This design was run with a modified .lib file in place of the original IHP SG13G2 PDK's. Gate delays, capacitances and power were changed (see the excerpt below), so these are not the results of the original IHP SG13G2. The PDK's .lef, .gds and wire RC files are unchanged.

## src/rtl/approx_mult_err_pkg.sv

```systemverilog
// approx_mult_err_pkg: shared widths, state encoding and saturating add for the error monitor
package approx_mult_err_pkg;
  localparam int OP_W = 8;
  localparam int PROD_W = 16;
  typedef enum logic [1:0] {IDLE, ACCUM, DRAIN, DONE} state_t;
  // Saturating unsigned add clamped to a w-bit ceiling (w <= 32).
  function automatic logic [31:0] sat_add(input logic [31:0] acc, input logic [31:0] inc, input int w);
    logic [32:0] s;
    logic [32:0] m;
    s = {1'b0, acc} + {1'b0, inc};
    m = (33'd1 << w) - 33'd1;
    return s > m ? m[31:0] : s[31:0];
  endfunction
endpackage

```

## src/rtl/mult8_exact_ref.sv

```systemverilog
// mult8_exact_ref: combinational golden 8x8 unsigned multiply
//   a, b : operands (OP_W)
//   p    : exact product (PROD_W)
module mult8_exact_ref
  import approx_mult_err_pkg::*;
(
  input  logic [OP_W-1:0]   a,
  input  logic [OP_W-1:0]   b,
  output logic [PROD_W-1:0] p
);
  assign p = PROD_W'(a) * PROD_W'(b);
endmodule

```

## src/rtl/approx_mult_err_monitor.sv

```systemverilog
// approx_mult_err_monitor: windowed error statistics of an approximate 8x8 multiplier
//   clk, rst_n            : clock, synchronous active-low reset
//   start                 : open a new window (IDLE only)
//   in_valid / in_ready   : sample handshake for a_in, b_in, p_approx
//   busy, done            : window in progress / one-cycle results-valid pulse
//   err_count, err_sum, err_max, med : window results, held until the next done
//   err_bias              : signed saturating sum of (p_approx - exact), only with ERR_BIAS_EN
module approx_mult_err_monitor
  import approx_mult_err_pkg::*;
#(
  parameter int N_SAMPLES = 256,
  parameter int ACC_W = 24
) (
  input  logic              clk,
  input  logic              rst_n,
  input  logic              start,
  input  logic              in_valid,
  output logic              in_ready,
  input  logic [OP_W-1:0]   a_in,
  input  logic [OP_W-1:0]   b_in,
  input  logic [PROD_W-1:0] p_approx,
  output logic              busy,
  output logic              done,
  output logic [15:0]       err_count,
  output logic [ACC_W-1:0]  err_sum,
  output logic [PROD_W-1:0] err_max,
  output logic [15:0]       med
`ifdef ERR_BIAS_EN
  ,
  output logic signed [ACC_W:0] err_bias
`endif
);
  localparam int LOG2N = $clog2(N_SAMPLES);
  localparam int CNT_W = LOG2N + 1;
  state_t state, state_nx;
  logic [CNT_W-1:0] cnt;
  logic [PROD_W-1:0] exact, s1_exact, s1_approx, diff;
  logic s1_v, accept, last;
  logic [15:0] acc_cnt;
  logic [ACC_W-1:0] acc_sum;
  logic [PROD_W-1:0] acc_max;
  logic [ACC_W+PROD_W-1:0] sum_sh;
  mult8_exact_ref u_ref (.a(a_in), .b(b_in), .p(exact));
  always_comb begin
    in_ready = state == ACCUM && cnt < CNT_W'(N_SAMPLES);
    accept = in_valid && in_ready;
    last = accept && cnt == CNT_W'(N_SAMPLES - 1);
    state_nx = state == IDLE  ? (start ? ACCUM : IDLE) :
               state == ACCUM ? (last ? DRAIN : ACCUM) :
               state == DRAIN ? (s1_v ? DRAIN : DONE) : IDLE;
    busy = state == ACCUM || state == DRAIN;
    done = state == DONE;
    diff = s1_exact >= s1_approx ? s1_exact - s1_approx : s1_approx - s1_exact;
    sum_sh = {{PROD_W{1'b0}}, acc_sum} >> LOG2N;
  end
  // Results load on the edge leaving DRAIN, once S2 has absorbed the last sample.
  always_ff @(posedge clk) begin
    if (!rst_n) begin
      state <= IDLE;
      cnt <= '0;
      s1_v <= 1'b0;
      s1_exact <= '0;
      s1_approx <= '0;
      acc_cnt <= '0;
      acc_sum <= '0;
      acc_max <= '0;
      err_count <= '0;
      err_sum <= '0;
      err_max <= '0;
      med <= '0;
    end else begin
      state <= state_nx;
      s1_v <= accept;
      if (accept) begin
        cnt <= cnt + 1'b1;
        s1_exact <= exact;
        s1_approx <= p_approx;
      end
      if (s1_v) begin
        acc_cnt <= acc_cnt + 16'(diff != '0);
        acc_sum <= ACC_W'(sat_add(32'(acc_sum), 32'(diff), ACC_W));
        acc_max <= diff > acc_max ? diff : acc_max;
      end
      if (state == IDLE && start) begin
        cnt <= '0;
        s1_v <= 1'b0;
        acc_cnt <= '0;
        acc_sum <= '0;
        acc_max <= '0;
      end
      if (state == DRAIN && !s1_v) begin
        err_count <= acc_cnt;
        err_sum <= acc_sum;
        err_max <= acc_max;
        med <= sum_sh[15:0];
      end
    end
  end
`ifdef ERR_BIAS_EN
  localparam int BW = (ACC_W + 2 > PROD_W + 2) ? ACC_W + 2 : PROD_W + 2;
  localparam logic signed [BW-1:0] B_HI = (BW'(1) << ACC_W) - BW'(1);
  localparam logic signed [BW-1:0] B_LO = -(BW'(1) << ACC_W);
  logic signed [PROD_W:0] s1_delta;
  logic signed [ACC_W:0] acc_bias;
  logic signed [BW-1:0] bias_nx;
  always_comb begin
    bias_nx = BW'(acc_bias) + BW'(s1_delta);
    bias_nx = bias_nx > B_HI ? B_HI : bias_nx < B_LO ? B_LO : bias_nx;
  end
  always_ff @(posedge clk) begin
    if (!rst_n) begin
      s1_delta <= '0;
      acc_bias <= '0;
      err_bias <= '0;
    end else begin
      if (accept) s1_delta <= $signed({1'b0, p_approx}) - $signed({1'b0, exact});
      if (s1_v) acc_bias <= bias_nx[ACC_W:0];
      if (state == IDLE && start) acc_bias <= '0;
      if (state == DRAIN && !s1_v) err_bias <= acc_bias;
    end
  end
`endif
endmodule

```

## config.mk

```make
export PLATFORM = ihp-sg13g2
export DESIGN_NAME = approx_mult_err_monitor
export DESIGN_NICKNAME = d
export VERILOG_FILES = /design/src/rtl/approx_mult_err_pkg.sv /design/src/rtl/mult8_exact_ref.sv /design/src/rtl/approx_mult_err_monitor.sv
export SDC_FILE = /design/constraint.sdc
export NUM_CORES = 1
export LEC_CHECK = 0
export BUFFER_PORTS_ARGS = -buffer_cell sg13g2_buf_2
export CAP_MARGIN = 20
export CORE_ASPECT_RATIO = 1.25
export CORE_MARGIN = 22
export CORE_UTILIZATION = 35
export CTS_BUF_LIST = sg13g2_buf_8
export DETAILED_ROUTE_END_ITERATION = 8
export LIB_FILES = /design/modified/sg13g2_stdcell_typ_1p20V_25C.lib
export PLACE_DENSITY_LB_ADDON = 0.05
export RECOVER_POWER = 50
export SLEW_MARGIN = 10
export SYNTH_ARGS = -nofsm -noshare
export SYNTH_HDL_FRONTEND = slang
export SYNTH_HIERARCHICAL = 1
export SYNTH_SLANG_ARGS = --single-unit
```

## constraint.sdc

```tcl
create_clock -name clk -period 4.37 [get_ports clk]
set_clock_uncertainty 0.1 [all_clocks]
set_input_delay 1.0925 -clock clk [delete_from_list [all_inputs] [get_ports clk]]
set_output_delay 1.0925 -clock clk [all_outputs]
set_load 0.05 [all_outputs]
```

## ihp-sg13g2_excerpts/config.mk

```make
# Some lines of ihp-sg13g2/config.mk
# A value set with ?= is a default, which the design's own settings replace.
export DONT_USE_CELLS += \
sg13g2_lgcp_1 \
sg13g2_sighold \
sg13g2_slgcp_1 \
sg13g2_dfrbp_2
export MIN_ROUTING_LAYER    ?= Metal2
export MAX_ROUTING_LAYER    ?= Metal5
```

## ihp-sg13g2_excerpts/tech.lef

```lef
# Some lines of ihp-sg13g2/lef/sg13g2_tech.lef
LAYER Metal1
  TYPE ROUTING ;
  DIRECTION HORIZONTAL ;
  PITCH 0.42 ;
  WIDTH 0.16 ;
END Metal1
LAYER Metal2
  TYPE ROUTING ;
  DIRECTION VERTICAL ;
  PITCH 0.48 ;
  WIDTH 0.20 ;
END Metal2
LAYER Metal3
  TYPE ROUTING ;
  DIRECTION HORIZONTAL ;
  PITCH 0.42 ;
  WIDTH 0.20 ;
END Metal3
LAYER Metal4
  TYPE ROUTING ;
  DIRECTION VERTICAL ;
  PITCH 0.48 ;
  WIDTH 0.20 ;
END Metal4
LAYER Metal5
  TYPE ROUTING ;
  DIRECTION HORIZONTAL ;
  PITCH 0.42 ;
  WIDTH 0.20 ;
END Metal5
# Some lines of ihp-sg13g2/lef/sg13g2_stdcell.lef
SITE CoreSite
  CLASS CORE ;
  SIZE 0.48 BY 3.78 ;
END CoreSite
```

## ihp-sg13g2_excerpts/setRC.tcl

```tcl
# Some lines of ihp-sg13g2/setRC.tcl
# kohm/um and pF/um, for estimates until the routed wires are extracted.
set_layer_rc -layer Metal2 -resistance 2.53519E-03 -capacitance 1.69121E-04
set_layer_rc -layer Metal3 -resistance 1.54329E-03 -capacitance 1.82832E-04
set_layer_rc -layer Metal4 -resistance 6.31424E-04 -capacitance 1.66454E-04
set_layer_rc -layer Metal5 -resistance 6.84051E-04 -capacitance 8.57431E-05
set_wire_rc -signal -resistance 2.07259E-03 -capacitance 1.73072E-04
set_wire_rc -clock -resistance 2.48603E-03 -capacitance 1.44812E-04
```

## ihp-sg13g2_excerpts/modified/cells.lib

```liberty
/* Modified .lib (not the original IHP SG13G2 values) */
/* Excerpt of the modified library that the flow read. It holds, for a selection of cell families,
   the type with the most instances after synthesis of run 1. It also covers part of the worst setup
   path after synthesis of run 1. Some of that path's arcs have their delay table, with only the
   index points near the path's slews and loads. Of an arc's conditions, only those that set its
   delay on the path are kept. Further tables are examples, with their first few index points only.
   Other cells, attributes and tables are omitted. */
/* /design/modified/sg13g2_stdcell_typ_1p20V_25C.lib (modified) */
library (sg13g2_stdcell_typ_1p20V_25C) {
  delay_model : table_lookup;
  capacitive_load_unit (1,pf);
  leakage_power_unit : "1pW";
  time_unit : "1ns";
  voltage_unit : "1V";
  nom_voltage : 1.2;
  power_lut_template (POWER_7x7ds1) {
    variable_1 : input_transition_time;
    variable_2 : total_output_net_capacitance;
  }
  lu_table_template (TIMING_DELAY_7x7ds1) {
    variable_1 : input_net_transition;
    variable_2 : total_output_net_capacitance;
  }
  power_lut_template (passive_POWER_7x1ds1) {
    variable_1 : input_transition_time;
  }
  cell (sg13g2_a21oi_1) {
    area : 9.072;
    cell_leakage_power : 82.4234;
    pin (Y) {
      direction : "output";
      function : "!((A1*A2)+B1)";
      timing () {
        related_pin : "A1";
        timing_sense : negative_unate;
        timing_type : combinational;
        cell_rise (TIMING_DELAY_7x7ds1) {
          index_1 ("0.0186, 0.0966, 0.174");
          index_2 ("0.001, 0.0234, 0.039");
          values ( \
            "0.0403428, 0.153685, 0.231113", \
            "0.0624771, 0.181599, 0.259392", \
            "0.0745935, 0.205069, 0.283852" \
          );
        }
      }
    }
    pin (A1) {
      direction : "input";
      capacitance : 0.00316462;
    }
    pin (A2) {
      direction : "input";
      capacitance : 0.00320196;
    }
    pin (B1) {
      direction : "input";
      capacitance : 0.0030222;
    }
  }
  cell (sg13g2_and2_1) {
    area : 9.072;
    cell_leakage_power : 60.5484;
    pin (X) {
      direction : "output";
      function : "(A*B)";
    }
    pin (A) {
      direction : "input";
      capacitance : 0.00312735;
    }
    pin (B) {
      direction : "input";
      capacitance : 0.00311943;
    }
  }
  cell (sg13g2_and4_1) {
    area : 14.5152;
    pin (X) {
      direction : "output";
      function : "(A*B*C*D)";
      timing () {
        related_pin : "B";
        timing_sense : positive_unate;
        timing_type : combinational;
        cell_fall (TIMING_DELAY_7x7ds1) {
          index_1 ("0.0186, 0.0966, 0.174");
          index_2 ("0.001, 0.0234");
          values ( \
            "0.0655756, 0.120369", \
            "0.101204, 0.156968", \
            "0.124879, 0.182261" \
          );
        }
      }
    }
    pin (A) {
      direction : "input";
      capacitance : 0.00291482;
    }
    pin (B) {
      direction : "input";
      capacitance : 0.00306982;
    }
    pin (C) {
      direction : "input";
      capacitance : 0.00306416;
    }
    pin (D) {
      direction : "input";
      capacitance : 0.00307395;
    }
  }
  cell (sg13g2_buf_1) {
    area : 7.2576;
    cell_leakage_power : 52.9522;
    pin (X) {
      direction : "output";
      function : "A";
      timing () {
        related_pin : "A";
        timing_sense : positive_unate;
        timing_type : combinational;
        cell_rise (TIMING_DELAY_7x7ds1) {
          index_1 ("0.0186, 0.0966");
          index_2 ("0.001, 0.0234, 0.039, 0.0648");
          values ( \
            "0.0606351, 0.140684, 0.193847, 0.281599", \
            "0.101229, 0.182058, 0.235307, 0.322922" \
          );
        }
      }
    }
    pin (A) {
      direction : "input";
      capacitance : 0.00264817;
    }
  }
  cell (sg13g2_dfrbpq_1) {
    area : 48.9888;
    cell_leakage_power : 408.413;
    pin (Q) {
      direction : "output";
      function : "IQ";
      timing () {
        related_pin : "CLK";
        timing_sense : non_unate;
        timing_type : rising_edge;
        cell_rise (TIMING_DELAY_7x7ds1) {
          index_1 ("0.0186, 0.0966, 0.174");
          index_2 ("0.001, 0.0234, 0.039");
          values ( \
            "0.196953, 0.279161, 0.333739", \
            "0.244293, 0.327225, 0.381949", \
            "0.276636, 0.359415, 0.414125" \
          );
        }
      }
    }
    pin (CLK) {
      direction : "input";
      capacitance : 0.00276968;
      internal_power () {
        rise_power (passive_POWER_7x1ds1) {
          index_1 ("0.0186, 0.0966, 0.174");
          values ( \
            "0.00972118, 0.00938124, 0.00940447" \
          );
        }
      }
    }
    pin (D) {
      direction : "input";
      capacitance : 0.00141962;
    }
    pin (RESET_B) {
      direction : "input";
      capacitance : 0.00508666;
    }
    ff (IQ,IQN) {
      clear : "RESET_B'";
      clocked_on : "CLK";
      next_state : "D";
    }
  }
  cell (sg13g2_inv_1) {
    area : 5.4432;
    cell_leakage_power : 37.1719;
    pin (Y) {
      direction : "output";
      function : "!(A)";
      timing () {
        related_pin : "A";
        timing_sense : negative_unate;
        timing_type : combinational;
        cell_rise (TIMING_DELAY_7x7ds1) {
          index_1 ("0.0186, 0.0966");
          index_2 ("0.001, 0.0234, 0.039");
          values ( \
            "0.01748, 0.0721624, 0.108916", \
            "0.0338584, 0.108272, 0.146491" \
          );
        }
      }
    }
    pin (A) {
      direction : "input";
      capacitance : 0.0043872;
    }
  }
  cell (sg13g2_mux2_1) {
    area : 18.144;
    cell_leakage_power : 169.974;
    pin (X) {
      direction : "output";
      function : "(!S*A0)+(S*A1)";
      timing () {
        related_pin : "S";
        timing_sense : negative_unate;
        timing_type : combinational;
        when : "(A0 * !A1)";
        cell_fall (TIMING_DELAY_7x7ds1) {
          index_1 ("0.0966, 0.174, 0.3294, 0.6408");
          index_2 ("0.001, 0.0234");
          values ( \
            "0.175432, 0.242757", \
            "0.197131, 0.264336", \
            "0.228258, 0.295558", \
            "0.273785, 0.34111" \
          );
        }
      }
    }
    pin (A0) {
      direction : "input";
      capacitance : 0.00361472;
    }
    pin (A1) {
      direction : "input";
      capacitance : 0.00374999;
    }
    pin (S) {
      direction : "input";
      capacitance : 0.0065654;
    }
  }
  cell (sg13g2_nand2_1) {
    area : 7.2576;
    cell_leakage_power : 62.5591;
    pin (Y) {
      direction : "output";
      function : "!(A*B)";
      timing () {
        related_pin : "B";
        timing_sense : negative_unate;
        timing_type : combinational;
        cell_fall (TIMING_DELAY_7x7ds1) {
          index_1 ("0.0966, 0.174");
          index_2 ("0.001, 0.0234");
          values ( \
            "0.0483525, 0.133699", \
            "0.0599167, 0.159051" \
          );
        }
      }
      internal_power () {
        related_pin : "B";
        rise_power (POWER_7x7ds1) {
          index_1 ("0.0186, 0.0966, 0.174");
          index_2 ("0.001, 0.0234, 0.039");
          values ( \
            "0.00105498, 0.00113478, 0.00112143", \
            "0.000972477, 0.00106115, 0.00106396", \
            "0.0010354, 0.0010278, 0.00104787" \
          );
        }
      }
    }
    pin (A) {
      direction : "input";
      capacitance : 0.00395372;
    }
    pin (B) {
      direction : "input";
      capacitance : 0.00408002;
    }
  }
  cell (sg13g2_nor2_1) {
    area : 7.2576;
    cell_leakage_power : 72.9727;
    pin (Y) {
      direction : "output";
      function : "!(A+B)";
      timing () {
        related_pin : "A";
        timing_sense : negative_unate;
        timing_type : combinational;
        cell_rise (TIMING_DELAY_7x7ds1) {
          index_1 ("0.0186, 0.0966");
          index_2 ("0.001, 0.0234");
          values ( \
            "0.0465622, 0.191938", \
            "0.0728278, 0.226484" \
          );
        }
      }
    }
    pin (A) {
      direction : "input";
      capacitance : 0.00316231;
    }
    pin (B) {
      direction : "input";
      capacitance : 0.00303582;
    }
  }
  cell (sg13g2_o21ai_1) {
    area : 9.072;
    cell_leakage_power : 55.7216;
    pin (Y) {
      direction : "output";
      function : "!((A1+A2)*B1)";
      timing () {
        related_pin : "A1";
        timing_sense : negative_unate;
        timing_type : combinational;
        cell_rise (TIMING_DELAY_7x7ds1) {
          index_1 ("0.0186, 0.0966, 0.174");
          index_2 ("0.001, 0.0234");
          values ( \
            "0.0601573, 0.201264", \
            "0.0858135, 0.230429", \
            "0.102496, 0.255389" \
          );
        }
      }
    }
    pin (A1) {
      direction : "input";
      capacitance : 0.00455159;
    }
    pin (A2) {
      direction : "input";
      capacitance : 0.00450981;
    }
    pin (B1) {
      direction : "input";
      capacitance : 0.004333;
    }
  }
  cell (sg13g2_or2_1) {
    area : 9.072;
    cell_leakage_power : 64.3412;
    pin (X) {
      direction : "output";
      function : "(A+B)";
      timing () {
        related_pin : "A";
        timing_sense : positive_unate;
        timing_type : combinational;
        cell_rise (TIMING_DELAY_7x7ds1) {
          index_1 ("0.0186, 0.0966, 0.174");
          index_2 ("0.001, 0.0234");
          values ( \
            "0.047348, 0.102766", \
            "0.0785655, 0.134424", \
            "0.0986975, 0.155286" \
          );
        }
      }
    }
    pin (A) {
      direction : "input";
      capacitance : 0.00244406;
    }
    pin (B) {
      direction : "input";
      capacitance : 0.00227415;
    }
  }
  cell (sg13g2_tiehi) {
    area : 7.2576;
    cell_leakage_power : 46.4529;
    pin (L_HI) {
      direction : "output";
      function : "1";
    }
  }
  cell (sg13g2_xnor2_1) {
    area : 14.5152;
    cell_leakage_power : 111.017;
    pin (Y) {
      direction : "output";
      function : "!(A^B)";
      internal_power () {
        related_pin : "B";
        rise_power (POWER_7x7ds1) {
          index_1 ("0.0186, 0.0966, 0.174");
          index_2 ("0.001, 0.0234");
          values ( \
            "0.00628418, 0.00625806", \
            "0.0060178, 0.00614234", \
            "0.00602221, 0.00615336" \
          );
        }
      }
    }
    pin (A) {
      direction : "input";
      capacitance : 0.00697102;
    }
    pin (B) {
      direction : "input";
      capacitance : 0.0063095;
    }
  }
  cell (sg13g2_xor2_1) {
    area : 14.5152;
    pin (X) {
      direction : "output";
      function : "(A^B)";
      timing () {
        related_pin : "B";
        timing_sense : positive_unate;
        timing_type : combinational;
        when : "!A";
        cell_rise (TIMING_DELAY_7x7ds1) {
          index_1 ("0.0186, 0.0966, 0.174, 0.3294");
          index_2 ("0.001, 0.0234, 0.039");
          values ( \
            "0.0748588, 0.203347, 0.292217", \
            "0.106176, 0.236836, 0.326459", \
            "0.127468, 0.258204, 0.347816", \
            "0.158904, 0.289961, 0.379787" \
          );
        }
      }
    }
    pin (A) {
      direction : "input";
      capacitance : 0.00712413;
    }
    pin (B) {
      direction : "input";
      capacitance : 0.00636816;
    }
  }
}
```

(results with the modified .lib)
### Cells and area after synthesis of run 1, for the excerpt's cell types

Cells by type:

| cell type | number | total area (µm²) |
|---|---|---|
| nand2_1 | 242 | 1,756.3 |
| o21ai_1 | 179 | 1,623.9 |
| a21oi_1 | 172 | 1,560.4 |
| dfrbpq_1 | 156 | 7,642.3 |
| xnor2_1 | 115 | 1,669.2 |
| nor2_1 | 115 | 834.6 |
| buf_1 | 90 | 653.2 |
| inv_1 | 63 | 342.9 |
| xor2_1 | 51 | 740.3 |
| and2_1 | 50 | 453.6 |
| or2_1 | 34 | 308.4 |
| mux2_1 | 24 | 435.5 |
| and4_1 | 5 | 72.6 |
| tiehi | 1 | 7.3 |
| types not in the excerpt (26) | 455 | 5,349.5 |
| all cells | 1,752 | 23,449.9 |

### Cell delays on the worst setup path before layout of run 1

Ideal clock, no wire load.

| start of the path | value |
|---|---|
| path type | input to register |
| arrival at the input port | 1.0925 ns |

Arcs:

| cell type | timing arc | transitions | input transition (ns) | fanout | output load (pF) | cell delay (ns) |
|---|---|---|---|---|---|---|
| buf_1 | A->X | rise->rise | 0.0000 | 8 | 0.0314 | 0.1582 |
| nand2_1 | B->Y | rise->fall | 0.1659 | 3 | 0.0142 | 0.1164 |
| xnor2_1 | A->Y | fall->rise | 0.0857 | 3 | 0.0127 | 0.1491 |
| xnor2_1 | B->Y | rise->rise | 0.1398 | 2 | 0.0128 | 0.1644 |
| xor2_1 | B->X | rise->rise | 0.1482 | 5 | 0.0226 | 0.2463 |
| mux2_1 | S->X | rise->fall | 0.2218 | 2 | 0.0062 | 0.2224 |
| and4_1 | B->X | fall->fall | 0.0458 | 3 | 0.0108 | 0.1020 |
| nor2_1 | A->Y | fall->rise | 0.0445 | 3 | 0.0128 | 0.1334 |
| a221oi_1 | B2->Y | rise->fall | 0.1429 | 3 | 0.0149 | 0.1377 |
| nor4_2 | A->Y | fall->rise | 0.1238 | 5 | 0.0247 | 0.3172 |
| nor2_2 | B->Y | rise->fall | 0.2966 | 3 | 0.0102 | 0.1030 |
| a21o_1 | B1->X | fall->fall | 0.0779 | 1 | 0.0031 | 0.1039 |
| a221oi_1 | B1->Y | fall->rise | 0.0246 | 1 | 0.0063 | 0.1250 |
| xnor2_1 | B->Y | rise->rise | 0.1302 | 1 | 0.0040 | 0.1188 |
| nand2_1 | A->Y | rise->fall | 0.0811 | 1 | 0.0032 | 0.0478 |
| a21oi_1 | A1->Y | fall->rise | 0.0443 | 1 | 0.0014 | 0.0497 |

| end of the path | value |
|---|---|
| data arrival time | 3.3880 ns |
| data required time | 4.1125 ns |
| slack | 0.7245 ns |

(results with the modified .lib)
==> flow_metrics.py, run 1 <==
metrics = {
    "run_status": {
        "status": "complete, but fails checks",
        "violations": "max-fanout violations",
    },
    "min_path": {
        "hold_class": "reg -> reg",
        "worstHoldStart": "err_sum[7]",
    },
    "synthesis": {
        "synth.yosys.warnings": 4,
        "yosysSeqAreaShare": 0.326,
        "syn_area_um2": 23500,
        "avgSynthCellArea_um2": 13.4,
        "ys.flop_type": "dfrbpq_1",
        "synth.distinct_cells": 40,
        "synthCells": 1752,
        "synth-seq-cells": 156,
    },
    "worst_setup_path": {
        "max_stage_delay_ps": 390,
        "cp_common_cell": "a221oi_1",
        "cp.required_ps": 4520,
        "crit_buf_inv": 5,
        "r2r-end": "acc_sum[11]",
        "r2r_start": "s1_approx[8]",
        "crit_path_end": "acc_sum[11]",
        "start_kind": "register",
        "crit_fanout": 8,
        "crit_chain": "nor2b_1 > nand2_1 > a221oi_1 > or3_1 > a221oi_1 > buf_1 > buf_1 > nor4_2 > nor3_1 > xor2_1 > nand2_1 > nand3_1 > a21o_1 > o21ai_1 > nor4_2 > buf_2 > nor2_1 > nor2_2 > buf_8 > buf_8 > a221oi_1",
        "worstSetupStartpoint": "s1_approx[8]",
        "cp_top_family": "simple AND/OR/NAND/NOR gates",
        "rrSetupSlack_ps": 400,
        "slowest_stage": "dfrbpq_1",
        "cp_data_arrival_time_ps": 4120,
        "path_class": "reg -> reg",
        "path_depth": 21,
        "worst-r2r-cell-count": 21,
        "cp-end-kind": "register",
    },
    "finish": {
        "final_nets": 2117,
        "final_cell_mix": "242 x nand2_1, 224 x buf_1, 179 x o21ai_1",
        "area_growth_pct": 11.7,
        "mostFrequentLayoutCell": "nand2_1",
        "drive_gt1_frac": 0.0576,
        "fin_util": 0.394,
        "antenna_cells": 0,
    },
    "floorplanning": {
        "die_w_um": 276,
        "num_tap_cells": 0,
        "placement_rows": 76,
        "die_h_um": 333,
        "die_area_um2": 91900,
        "pin_count": 111,
        "start_util": 0.353,
        "coreArea_um2": 66500,
    },
    "sta": {
        "finalCritPeriodShare": 0.908,
        "slew_violations": 0,
        "tns_ps": 0,
        "holdWs_ps": 252,
        "post-route-min-period_ps": 3970,
        "hold_viol_final": 0,
        "setup_viol": 0,
        "rsz0062_at_grt": "false",
        "drv_fanout": 1,
        "maxClockFrequency_mhz": 252,
        "slew_headroom": 0.807,
        "tightestPinTransition_ps": 483,
    },
    "place": {
        "place_congestion": 0.504,
        "dp_hpwl_um": 44100,
        "port-buffer-count": 110,
    },
    "routing": {
        "remaining_drc_errors": 0,
        "ant_nets": 0,
        "drt_iter0_markers": 538,
        "wire_per_inst_um": 25.7,
        "vias_per_cell": 6.06,
        "firstDrtPassIters": 5,
        "metal3WireLength_um": 20400,
        "wirelength_um": 53500,
        "dr_wl_metal4_um": 2270,
        "via_count": 12600,
        "wl_metal2_um": 30900,
    },
    "cts": {
        "clock-root-buffer": "buf_8",
        "hold_buffers": 0,
        "cts_sinks": 156,
        "clk_latency_ps": 420,
        "numCtsBuffers": 49,
        "cts_tree": "built",
        "htree_num_levels": 5,
        "clkTransAtPathRegs_ps": 30,
        "clock_path_buffers": 3,
    },
    "power": {
        "ir_drop_mv": 5.11,
        "power.density_nw_per_um2": 171,
        "p_leak_nw": 2010,
        "power_mw": 4.49,
    },
    "global_route": {
        "grt_use_total": 0.0769,
        "grt_pass1_vias": 12400,
        "antenna_found_initial": 0,
        "grt_start_max_net_pins": 17,
        "grt_first_pass_wirelength_um": 83200,
        "overflow": 0,
    },
    "job": {
        "maxCapViolCount": 0,
    },
}
-- layer usage --
metal	track usage	part of all wire	up-vias
Metal1	-	-	6584
Metal2	0.213	0.58	5739
Metal3	0.105	0.38	301
Metal4	0.000935	0.042	0
Metal5	0	0	-
-- registers in the layout, indices dropped and copies added, names as in the netlist, 9 cells and up --
register	count
err_sum	24
s1_exact	16
cnt	9
acc_max	16
err_count	16
s1_approx	16
acc_cnt	16
acc_sum	24
err_max	16
-- worst reg2reg max path: stages, from the launching register on --
cell and delay (ps):
dfrbpq_1 390, nor2b_1 170, nand2_1 50, a221oi_1 70, or3_1 220, a221oi_1 270
buf_1 180, buf_1 200, nor4_2 120, nor3_1 260, xor2_1 370, nand2_1 170
nand3_1 60, a21o_1 100, o21ai_1 80, nor4_2 280, buf_2 240, nor2_1 80
nor2_2 90, buf_8 140, buf_8 100, a221oi_1 60
-- worst min-delay path by stage --
| stage | end | slack (ps) | cells after the start |
|---|---|---|---|
| floorplan | cnt[8] | 220 | 2 |
| global placement | cnt[8] | 230 | 2 |
| detailed placement | err_count[3] | 240 | 2 |
| CTS | err_count[3] | 260 | 2 |
| global route | err_count[3] | 260 | 2 |
| finish | err_sum[7] | 250 | 2 |
-- power by group --
group          switching, mW  internal [mW]
registers             0.0365           1.74
clock network          0.488          0.453
logic                   1.27          0.503
total                   1.79           2.69
-- logic make-up after synthesis --
| logic type | share of synthesized area |
|---|---|
| flip-flops | 0.326 |
| buffers and inverters | 0.0875 |
| AO/OA/AOI/OAI | 0.193 |
| other | 0.000309 |
| AND/OR/NAND/NOR | 0.269 |
| multiplexers | 0.0211 |
| XOR/XNOR | 0.103 |
-- synth_stat cells (all sizes together) (5+ instances only) --
cell type  instances  area share
and2              51       0.020
or3                8      0.0043
o21ai            179       0.069
a21oi            173       0.067
a22oi             32       0.015
and4               5      0.0031
nand2b            67       0.026
xnor2            115       0.071
xor2              51       0.032
nand3b            11      0.0060
nor4              13      0.0070
mux2              27       0.021
dfrbpq           156        0.33
nand2            245       0.076
a21o              30       0.016
a221oi            41       0.025
and3              14      0.0076
inv               63       0.015
nor3              47       0.019
nor2b             42       0.017
or2               34       0.013
nand4             28       0.013
buf              149       0.073
nor2             119       0.037
nand3             50       0.019
-- metrics by stage --
| step | std cells | cell area [um^2] | setup WS (ps) |
|---|---|---|---|
| after global routing | 2083 | 26200 | 124 |
| after CTS | 2079 | 26300 | 108 |
| final | 2083 | 26200 | 401 |
| after global placement | 2026 | 25100 | 150 |
| after floorplan | 1907 | 24600 | 724 |
| after detailed placement | 2026 | 25100 | 120 |
-- area by class of cell --
cell class	count	area [um^2]
Clock inverter	4	21.8
Timing Repair Buffer	272	2140
Multi-Input combinational cell	1383	13800
Inverter	63	343
Sequential cell	156	7640
Tie cell	156	1130
Fill cell	4478	40300
Clock buffer	49	1160
-- repair_timing --
item,4_1_cts,5_1_grt
resized for setup,0,2
setup buffers,0,4
endpoints found under the setup margin,0,17
No activity file was read; power rests on OpenSTA's default activity.
==> inputs of run 2 (changes only) <==
--- a/config.mk
+++ b/config.mk
@@ -9,7 +9,7 @@
 export CAP_MARGIN = 20
 export CORE_ASPECT_RATIO = 1.25
 export CORE_MARGIN = 22
-export CORE_UTILIZATION = 35
+export CORE_UTILIZATION = 62
 export CTS_BUF_LIST = sg13g2_buf_8
 export DETAILED_ROUTE_END_ITERATION = 8
 export LIB_FILES = /design/modified/sg13g2_stdcell_typ_1p20V_25C.lib
==> constraint.sdc (replaced) <==
create_clock -name clk -period 4.37 [get_ports clk]
set_clock_uncertainty 0.1 [all_clocks]
set_input_delay 0.437 -clock clk [delete_from_list [all_inputs] [get_ports clk]]
set_output_delay 0.437 -clock clk [all_outputs]
set_load 0.05 [all_outputs]
(results with the modified .lib)
==> flow_metrics.py, run 2 (same netlist as run 1, synthesis figures left out) <==
metrics = {
    "run_status": {
        "status": "complete, but fails checks",
        "violations": "max-fanout violations",
    },
    "finish": {
        "seqCellArea_um2": 7640,
        "antenna_cells": 0,
        "final_nets": 2084,
        "nFillCells": 2010,
        "drive_gt1_frac": 0.0551,
        "mostFrequentLayoutCell": "nand2_1",
        "top_regs": "acc_sum (24), err_sum (24)",
        "area_growth_pct": 10.4,
        "multi_input_area_um2": 13800,
        "final_cell_mix": "242 x nand2_1, 196 x buf_1, 179 x o21ai_1",
    },
    "routing": {
        "via_count": 12500,
        "remaining_drc_errors": 0,
        "firstDrtPassIters": 5,
        "ant_nets": 0,
        "vias_per_cell": 6.09,
        "drt_iter0_markers": 866,
        "wire_per_inst_um": 22.7,
        "wl_metal2_um": 26400,
        "dr_wl_metal4_um": 2610,
        "wirelength_um": 46400,
        "metal3WireLength_um": 17400,
    },
    "worst_setup_path": {
        "rrSetupSlack_ps": 340,
        "cp_data_arrival_time_ps": 4150,
        "worst-r2r-cell-count": 20,
        "cp.required_ps": 4490,
        "crit_fanout": 8,
        "start_kind": "register",
        "r2r_start": "s1_approx[0]",
        "path_class": "reg -> reg",
        "r2r-end": "acc_sum[1]",
        "cp-end-kind": "register",
    },
    "min_path": {
        "whs_endpoint": "s1_approx[10]",
        "hold_class": "in -> reg",
        "worstHoldStart": "p_approx[10]",
        "hold_depth": 3,
    },
    "floorplanning": {
        "num_tap_cells": 0,
        "placement_rows": 57,
        "pin_count": 111,
        "die_area_um2": 57000,
        "coreArea_um2": 37400,
        "die_w_um": 218,
        "die_h_um": 261,
        "start_util": 0.626,
    },
    "cts": {
        "cts_tree": "built",
        "clock-root-buffer": "buf_8",
        "numCtsBuffers": 49,
        "clock_path_buffers": 3,
        "htree_num_levels": 5,
        "clkTransAtPathRegs_ps": 40,
        "hold_buffers": 0,
        "clk_latency_ps": 400,
        "cts_sinks": 156,
    },
    "global_route": {
        "grt_first_pass_wirelength_um": 75000,
        "grt_use_total": 0.108,
        "overflow": 0,
        "grt_start_max_net_pins": 17,
        "antenna_found_initial": 0,
        "grt_pass1_vias": 12000,
    },
    "power": {
        "p_leak_nw": 609,
        "ir_drop_mv": 5.23,
        "power.density_nw_per_um2": 168,
    },
    "sta": {
        "slew_headroom": 0.826,
        "holdWs_ps": 128,
        "slew_violations": 0,
        "setup_viol": 0,
        "post-route-min-period_ps": 4030,
        "hold_viol_final": 0,
        "rsz0062_at_grt": "false",
        "tns_ps": 0,
        "drv_fanout": 1,
        "maxClockFrequency_mhz": 248,
        "tightestPinTransition_ps": 436,
        "finalCritPeriodShare": 0.922,
    },
    "job": {
        "maxCapViolCount": 0,
    },
    "place": {
        "dp_hpwl_um": 37700,
        "port-buffer-count": 110,
        "place_congestion": 0.551,
    },
}
## run 2: repair_timing
item	4_1_cts	5_1_grt
endpoints found under the setup margin	0	20
setup buffers	0	6
gates resized for setup	0	1
## run 2: how the worst max path moves through the flow
stage / slack [ps] / startpoint / to
detailed placement: 240 / s1_approx[3] / acc_sum[5]
finish: 340 / s1_approx[0] / acc_sum[1]
global route: 20 / s1_approx[3] / acc_sum[16]
CTS: 210 / s1_approx[3] / acc_sum[5]
floorplan: 790 / s1_approx[3] / acc_sum[1]
global placement: 460 / s1_approx[0] / acc_sum[3]
## run 2: layout make-up
class                      count  area share
clock buffer                  49      0.0446
timing repair buffer         239      0.0708
inverter                      63      0.0132
tie                          156      0.0437
multi-input combinational   1383       0.532
sequential                   156       0.295
clock inverter                 4    0.000841
## run 2: power by group
part           internal (mW)  switching [mW]
Clock                  0.453           0.481
Sequential              1.74          0.0343
Combinational          0.479            1.17
## run 2: through the flow
step | util | area, um^2 | setup slack, ps | instances | power [mW]
after detailed placement | 0.662 | 24800 | 243 | 1991 | 3.40
final | 0.691 | 25900 | 342 | 2050 | 4.35
after CTS | 0.694 | 26000 | 212 | 2044 | 4.34
after global routing | 0.691 | 25900 | 24.3 | 2050 | 4.60
after floorplan | - | 24600 | 788 | 1907 | 3.13
after global placement | 0.662 | 24800 | 458 | 1991 | 3.36
## run 2: routing by layer
metal	GRT usage	vias to the layer above	part of all wire
Metal3	0.142	347	0.37
Metal4	0.00714	4	0.056
Metal2	0.302	5622	0.57
Metal1	-	6512	-
Metal5	0	-	0.000086
## run 2: critical path, stage by stage (launching register included)
cell and delay (ps):
dfrbpq_1 290, nor2b_2 260, a21oi_2 120, a221oi_1 190, o21ai_1 130, a221oi_1 180, buf_2 230, buf_1 160
mux2_1 210, xnor2_1 250, a221oi_1 90, a221oi_1 190, a21o_1 100, a221oi_1 110, o21ai_1 230, o21ai_1 150
nor4_2 280, nor2_1 120, nor2_2 130, buf_2 210, a221oi_1 110
